$ cat config.mk
export PLATFORM = asap7
export DESIGN_NAME = sad_accum_select
export DESIGN_NICKNAME = d
export VERILOG_FILES = /design/src/rtl/sad_accum_select.sv
export SDC_FILE = /design/constraint.sdc
export NUM_CORES = 2
export LEC_CHECK = 0
export ABC_AREA = 1
export BUFFER_PORTS_ARGS = -buffer_cell BUFx4_ASAP7_75t_R
export CAP_MARGIN = 5
export CORE_MARGIN = 1.2
export CORE_UTILIZATION = 52
export CORNER = WC
export DETAILED_ROUTE_END_ITERATION = 8
export GPL_TIMING_DRIVEN = 0
export PLACE_DENSITY = 0.77
export REMOVE_ABC_BUFFERS = 1
export SYNTH_ARGS = -nofsm -noshare
export SYNTH_HDL_FRONTEND = slang
export SYNTH_SLANG_ARGS = --single-unit
$ cat constraint.sdc
# times in ps, capacitances in fF
create_clock -name clk -period 1045 [get_ports clk]
set_clock_uncertainty 20 [all_clocks]
set_input_delay 104.5 -clock clk [delete_from_list [all_inputs] [get_ports clk]]
set_output_delay 104.5 -clock clk [all_outputs]
set_load 1 [all_outputs]
$ cat src/rtl/sad_accum_select.sv
// Sums 25 quarter-pel candidate diff rows over one block into SADs, then scans
// them one per cycle and reports the minimum as a motion-vector refinement.
module sad_accum_select #(
  parameter int ROWS  = 6,
  parameter int SAD_W = 14
) (
  input  logic             clk,
  input  logic             rst_n,
  input  logic             in_valid,
  output logic             in_ready,
  input  logic [1199:0]    diff_bus,
  output logic             out_valid,
  input  logic             out_ready,
  output logic [SAD_W-1:0] best_sad,
  output logic [4:0]       best_idx,
  output logic [2:0]       best_mvx,
  output logic [2:0]       best_mvy,
  output logic [1:0]       dbg_state
);

  // Handshakes: a transfer happens on a rising edge with valid & ready both
  // high; valid holds its payload stable until then, ready never looks at valid.

  localparam int NCAND  = 25;
  localparam int CENTRE = 12;

  if (ROWS < 1 || ROWS > 6) begin : g_bad_rows
    $error("sad_accum_select: ROWS must be in 1..6");
  end
  if ((64'd1 << SAD_W) <= 64'(ROWS) * 64'd1530) begin : g_bad_sad_w
    $error("sad_accum_select: SAD_W too narrow for ROWS*1530");
  end

  typedef enum logic [1:0] {
    S_ACC  = 2'd0,
    S_CMP  = 2'd1,
    S_DONE = 2'd2
  } state_t;

  state_t           r_state;
  state_t           w_next_state;
  logic             r_in_ready;
  logic [2:0]       r_row;
  logic [SAD_W-1:0] r_acc [NCAND];
  logic [10:0]      w_row_sum [NCAND];
  logic [4:0]       r_idx;
  logic [SAD_W-1:0] r_best;
  logic [4:0]       r_best_idx;
  logic [SAD_W-1:0] w_cand;
  logic             w_accept;
  logic             w_last_row;
  logic             w_cmp_last;
  logic             w_release;
  logic [2:0]       w_best_v;
  logic [2:0]       w_best_h;
  logic             r_out_valid;
  logic [SAD_W-1:0] r_out_sad;
  logic [4:0]       r_out_idx;
  logic [2:0]       r_out_mvx;
  logic [2:0]       r_out_mvy;

  assign w_accept   = in_valid & r_in_ready;
  assign w_last_row = w_accept & (r_row == 3'(ROWS - 1));
  assign w_cmp_last = (r_state == S_CMP) & (r_idx == 5'd25);
  assign w_release  = (r_state == S_DONE) & out_ready;

  always_ff @(posedge clk or negedge rst_n) begin
    if (!rst_n) begin
      r_state <= S_ACC;
    end else begin
      r_state <= w_next_state;
    end
  end

  always_comb begin
    w_next_state = r_state;
    case (r_state)
      S_ACC:   if (w_last_row) w_next_state = S_CMP;
      S_CMP:   if (w_cmp_last) w_next_state = S_DONE;
      S_DONE:  if (out_ready)  w_next_state = S_ACC;
      default: w_next_state = S_ACC;
    endcase
  end

  // Registered so it stays low through reset and never follows in_valid.
  always_ff @(posedge clk or negedge rst_n) begin
    if (!rst_n) begin
      r_in_ready <= 1'b0;
    end else begin
      r_in_ready <= (w_next_state == S_ACC);
    end
  end

  always_comb begin
    for (int k = 0; k < NCAND; k++) begin
      w_row_sum[k] = '0;
      for (int j = 0; j < 6; j++) begin
        w_row_sum[k] = w_row_sum[k] + 11'(diff_bus[48*k + 8*j +: 8]);
      end
    end
  end

  always_ff @(posedge clk or negedge rst_n) begin
    if (!rst_n) begin
      r_row <= '0;
    end else if (w_last_row || w_release) begin
      r_row <= '0;
    end else if (w_accept) begin
      r_row <= r_row + 3'd1;
    end
  end

  always_ff @(posedge clk or negedge rst_n) begin
    if (!rst_n) begin
      for (int k = 0; k < NCAND; k++) r_acc[k] <= '0;
    end else if (w_accept) begin
      for (int k = 0; k < NCAND; k++) r_acc[k] <= r_acc[k] + SAD_W'(w_row_sum[k]);
    end else if (w_release) begin
      for (int k = 0; k < NCAND; k++) r_acc[k] <= '0;
    end
  end

  always_comb begin
    w_cand = '0;
    if (r_idx < 5'd25) w_cand = r_acc[r_idx];
  end

  // Seeding with the centre and replacing only on a strict win gives the
  // centre every tie, and otherwise the lowest index among equal minima.
  always_ff @(posedge clk or negedge rst_n) begin
    if (!rst_n) begin
      r_idx      <= '0;
      r_best     <= '0;
      r_best_idx <= '0;
    end else if (w_last_row) begin
      r_idx      <= '0;
      r_best     <= r_acc[CENTRE] + SAD_W'(w_row_sum[CENTRE]);
      r_best_idx <= 5'(CENTRE);
    end else if (r_state == S_CMP && r_idx < 5'd25) begin
      if (w_cand < r_best) begin
        r_best     <= w_cand;
        r_best_idx <= r_idx;
      end
      r_idx <= r_idx + 5'd1;
    end
  end

  assign w_best_v = 3'(r_best_idx / 5'd5);
  assign w_best_h = 3'(r_best_idx % 5'd5);

  always_ff @(posedge clk or negedge rst_n) begin
    if (!rst_n) begin
      r_out_valid <= 1'b0;
      r_out_sad   <= '0;
      r_out_idx   <= '0;
      r_out_mvx   <= '0;
      r_out_mvy   <= '0;
    end else if (w_cmp_last) begin
      r_out_valid <= 1'b1;
      r_out_sad   <= r_best;
      r_out_idx   <= r_best_idx;
      r_out_mvx   <= w_best_h - 3'd2;
      r_out_mvy   <= w_best_v - 3'd2;
    end else if (w_release) begin
      r_out_valid <= 1'b0;
    end
  end

  assign in_ready  = r_in_ready;
  assign out_valid = r_out_valid;
  assign best_sad  = r_out_sad;
  assign best_idx  = r_out_idx;
  assign best_mvx  = r_out_mvx;
  assign best_mvy  = r_out_mvy;
  assign dbg_state = r_state;

endmodule

Yosys cells after proc, flatten, opt, wreduce, memory -nomap -nowiden:

Index checks and enable logic that the tools add are counted.

* bits in registers: 406
* memory bits (read-only): 0
* output and inout port bits: 29
* bits in writable memories: 0
* latch bits: 0
* memories: 0

* multiply operators: 0
* muxes and demuxes: 22
* $lt $le $gt $ge: 3
* divide/modulo/power cells: 2
* reductions and logical operators: 10
* add/subtract/negate cells: 154
* bitwise logic cells: 5
* shift operators: 0
* equality and inequality tests: 4

Operators by type and width (count)
* $mux W350: 2
* $add A11 B8 Y11: 50
* $add A14 B11 Y14: 25
* $add A10 B8 Y11: 25
* $add A9 B8 Y10: 25
* $add A8 B8 Y9: 25
* $mux W14: 6
* $bmux W14 S5: 1
* $mux W5: 5
* $lt A14 B14 Y1: 1
* $reduce_bool A2 Y1: 5
* $ge A6 B6 Y1 const B: 1
* $mux W2: 3
* $mux W3: 2
* $not A5 Y6: 1
* $pmux W2 S3: 1
* $sub A3 B2 Y3 const B: 2
* $add A5 B1 Y5 const B: 1
* $div A5 B3 Y5 const B: 1
* $eq A5 B5 Y1 const B: 1
* $lt A5 B5 Y1 const B: 1
* $mod A5 B3 Y5 const B: 1
* $and A1 B1 Y1: 4
* $logic_not A2 Y1: 2
* other kinds (8): 9

Logic depth before layout (Yosys ltp):

* depth after elaboration: 9
* depth in mapped cells: 23
* mapped depth without buffers: 23

Worst setup path after synthesis:

No wires, ideal clock.

* kind: input to register
* start point: input diff_bus[178]
* end point: register r_acc[306] (netlist name)
* arrival time: 1013.4 ps
* slack: -22.8 ps
* cell stages on the path: 20
* buffers on the path: 0
* data required time: 990.7 ps
* setup time: 34.3 ps
* path through: INVx1 > FAx1 > INVx1 > FAx1 > FAx1 > FAx1 > FAx1 > FAx1 > AO21x1 > AO21x1 > NAND2x1 > INVx1 > OAI22x1 > INVx1 > AO21x1 > NAND2x1 > NOR2x1 > OAI21x1 > AO21x1 > OA21x2

* longest elaborated chain between the ends: 4

Ends and longest elaborated chain
* from (decl): RTL line 11 `input logic [1199:0] diff_bus,`
* $add A11 B8 Y11 (2 in series): RTL line 98 `w_row_sum[k] = w_row_sum[k] + 11'(diff_bus[48*k + 8*j +: 8]);`
* $add A14 B11 Y14: RTL line 117 `for (int k = 0; k < NCAND; k++) r_acc[k] <= r_acc[k] + SAD_W'(w_row_sum[k]);`
* $mux W350: RTL line 116 `end else if (w_accept) begin`
* to (decl): RTL line 44 `logic [SAD_W-1:0] r_acc [NCAND];`

No other way between the ends.
A chain may end at the register's enable or synchronous reset.

Worst setup path after layout:

* start point: input diff_bus[1186]
* end point: register r_acc[12] (netlist name)

Same word-level chain as after synthesis.

==> impl_metrics.py <==
metrics = {
    "outcome": {
        "status": "finished, violations left",
        "violations": "negative setup slack",
    },
    "grt": {
        "grt_use_m3_pct": 31.0,
        "grt_usage_pct": 15.5,
        "grt_pass1_vias": 59500,
        "grt.overflow.total": 0,
        "top_usage_layer": "M2",
        "grt_pass1_wl_um": 33900,
        "use_m4_pct": 6.76,
        "m2_usage_pct": 33.5,
        "grt_max_degree": 88,
    },
    "timing": {
        "finalSetupTns_ps": -15.2,
        "worst_slack_ps": -7.86,
        "fin_crit_sh_pct": 101,
        "finalSetupViolCount": 3,
        "drv_slew": 0,
        "maxSlewHeadroom_pct": 21.1,
        "rsz0062_at_grt": "yes",
        "layout_min_cycle_time_ps": 1053,
        "timing.fmax_ghz": 0.950,
        "finalHoldViolCount": 0,
        "tightest_slew_ps": 253,
    },
    "yosys": {
        "avgSynthCellArea_um2": 0.119,
        "async_flop_share_pct": 100,
        "synth_warnings": 1,
        "synth-xor-area-share_pct": 8.52,
        "yosys-top-cells-area": "FAx1, DFFASRHQNx1, INVx1",
        "synthCells": 6767,
        "synth_top_area_share_pct": 24.6,
        "yosys.cell_count.top_type": "INVx1",
        "yosysUniqueCellTypes": 41,
        "yosys-top-cells-count": "INVx1, FAx1, AO21x1",
        "synth-simple-area-share_pct": 15.0,
        "synth-compound-area-share_pct": 18.0,
        "synth_comb_area_leader": "adder cells",
        "yosysSeqAreaShare_pct": 19.1,
        "netlist_area_um2": 808,
        "synthAdderAreaFrac_pct": 25.0,
        "synthFlopType": "DFFASRHQNx1",
        "synth-seq-cells": 406,
        "yosys.area.top_type": "FAx1",
    },
    "floorplanning": {
        "initial_core_util_pct": 52.4,
        "ios": 1233,
        "dieHeight_um": 41.8,
        "floorplan.die.width_um": 41.8,
        "row_count": 145,
        "core_area_um2": 1540,
        "dieArea_um2": 1750,
    },
    "placed_design": {
        "globalplace.congestion": 0.670,
        "port_buffers": 1232,
        "hpwl_um": 19900,
    },
    "cells_and_area": {
        "drive_gt1_share_pct": 28.5,
        "area_growth_pct": 19.6,
        "nFillCells": 7810,
        "fin_nets": 10300,
        "antenna_cells": 0,
        "regArea_um2": 154,
        "multi_input_area_um2": 537,
    },
    "detailed_routing": {
        "vias": 61300,
        "viasPerCell": 7.19,
        "drc": 0,
        "routedLengthm2_um": 6640,
        "drt_iter0_drc": 1463,
        "m4_length_um": 3780,
        "first_pass_iters": 5,
        "wire_per_inst_um": 2.66,
        "wl_m3_um": 10900,
        "final_antenna_net_count": 0,
        "wirelength_um": 22700,
    },
    "cts": {
        "path_clk_slew_ps": 23,
        "htree_levels": 1,
        "clk_path_buf_depth": 3,
        "cts_made_buffers": 27,
        "clkLatencyLatePin_ps": 149,
        "cts_tree": "done",
        "cts_root_buf": "BUFx8",
        "clock_sinks": 406,
    },
    "critical_path": {
        "crit_path_end": "r_acc[12]$_DFFE_PN0P_",
        "worstSetupStartpointType": "input port",
        "crit_path_start": "diff_bus[1186]",
        "worst-path-max-fanout": 2,
        "required_ps": 1129,
        "worst-setup-path-type": "input port to register",
        "reg2reg_depth": 21,
        "rr_endpoint": "r_best[0]$_DFFE_PN0P_",
        "crit_path_cell_trace": "BUFx12f > INVx4 > FAx1 > INVx1 > FAx1 > FAx1 > FAx1 > FAx1 > FAx1 > AO21x1 > AO21x1 > AND2x2 > OA22x2 > NAND2x1 > AOI21x1 > AOI211x1 > NOR2x1 > XOR2x2 > OAI22x1",
        "cp-end-kind": "register",
        "r2r_start": "r_idx[2]$_DFFE_PN0P_",
        "cpPeakStageDelay_ps": 184,
        "arrival_ps": 1136,
        "r2r_setup_slack_ps": 39,
        "cpMostUsedCell": "FAx1",
        "cp_slowest_cell": "FAx1",
    },
    "flow_run": {
        "max_cap_violations": 0,
    },
    "min_path": {
        "min_path_type": "input port to async pin",
    },
}
critical path, delay by kind of cell:
| family | cells | cell delay [ps] |
|---|---|---|
| simple gates | 3 | 81 |
| buf+inv | 3 | 64 |
| fa+ha+maj | 6 | 637 |
| xor+xnor | 1 | 43 |
| compound gates | 6 | 203 |
logic make-up after synthesis:
| logic type | count (synthesis) |
|---|---|
| compound gates | 1325 |
| xor+xnor | 429 |
| fa+ha+maj | 998 |
| buf+inv | 2299 |
| flops | 406 |
| other cells | 1 |
| simple gates | 1309 |
worst min-delay path by stage:
| stage | from | to | slack (ps) |
|---|---|---|---|
| 5_1_grt | in_valid | r_acc[145]$_DFFE_PN0P_ | 9 |
| 3_3_place_gp | r_acc[349]$_DFFE_PN0P_ | r_acc[349]$_DFFE_PN0P_ | 63 |
| 6_report | rst_n | r_acc[131]$_DFFE_PN0P_ | 15 |
| 2_1_floorplan | rst_n | best_idx[0]$_DFFE_PN0P_ | 56 |
| 4_1_cts | in_valid | r_acc[144]$_DFFE_PN0P_ | 10 |
| 3_5_place_dp | r_acc[221]$_DFFE_PN0P_ | r_acc[221]$_DFFE_PN0P_ | 63 |
sequential cells by signal, summed over array words and instances, names as in the netlist:
register / flops
r_idx: 5
r_best: 14
r_acc: 350
r_best_idx: 5
r_row: 3
best_idx: 5
best_mvy: 3
dbg_state: 2
out_valid: 1
best_sad: 14
in_ready: 1
best_mvx: 3
metal layers:
metal | up-vias | share of wire (%)
M6 | 6 | 0.084
M7 | - | 0.14
M5 | 16 | 5.9
M3 | 5442 | 48
M1 | 20700 | -
M4 | 949 | 17
M2 | 34200 | 29
cell usage in the layout (no fill, tap or decap), drive strengths merged, types with 169 or more instances in the layout:
cell type / count
BUF: 1423
NOR2: 413
FA: 974
INV: 1872
AND2: 172
OAI21: 169
XNOR2: 175
AO32: 244
NAND2: 372
AO21: 440
DFFASRHQN: 406
TIEHI: 406
XOR2: 254
through the flow:
step	instances	setup slack [ps]	util [%]	hold WS [ps]	cell area [um2]
6_report	8532	-7.86	62.7	15.0	966
5_1_grt	8532	-48.0	62.7	8.79	966
4_1_cts	8509	-10.1	62.5	9.52	964
3_5_place_dp	8451	-203	61.7	63.4	951
3_3_place_gp	8336	-3363	60.2	62.5	927
2_1_floorplan	6741	-1822	-	56.3	791
cell type report:
class,count,share of cell area [%]
multi-input cells,4061,55.6
flip-flops and latches,406,15.9
repair buffers,1383,15.9
inverters,1868,8.53
tie cells,406,1.84
well taps,363,1.10
clock buffers,40,1.05
clock inverters,5,0.0679
repair_timing:
item,CTS,global route
setup buffers,8,23
pin swaps,33,60
hold endpoints to repair,78,0
cloned,0,0
setup endpoints to repair,13,20
hold buffers,5,0
Power is left out: the tool's default activity adds up to more than one toggle a clock period on the data nets, which glitch-free logic cannot reach.
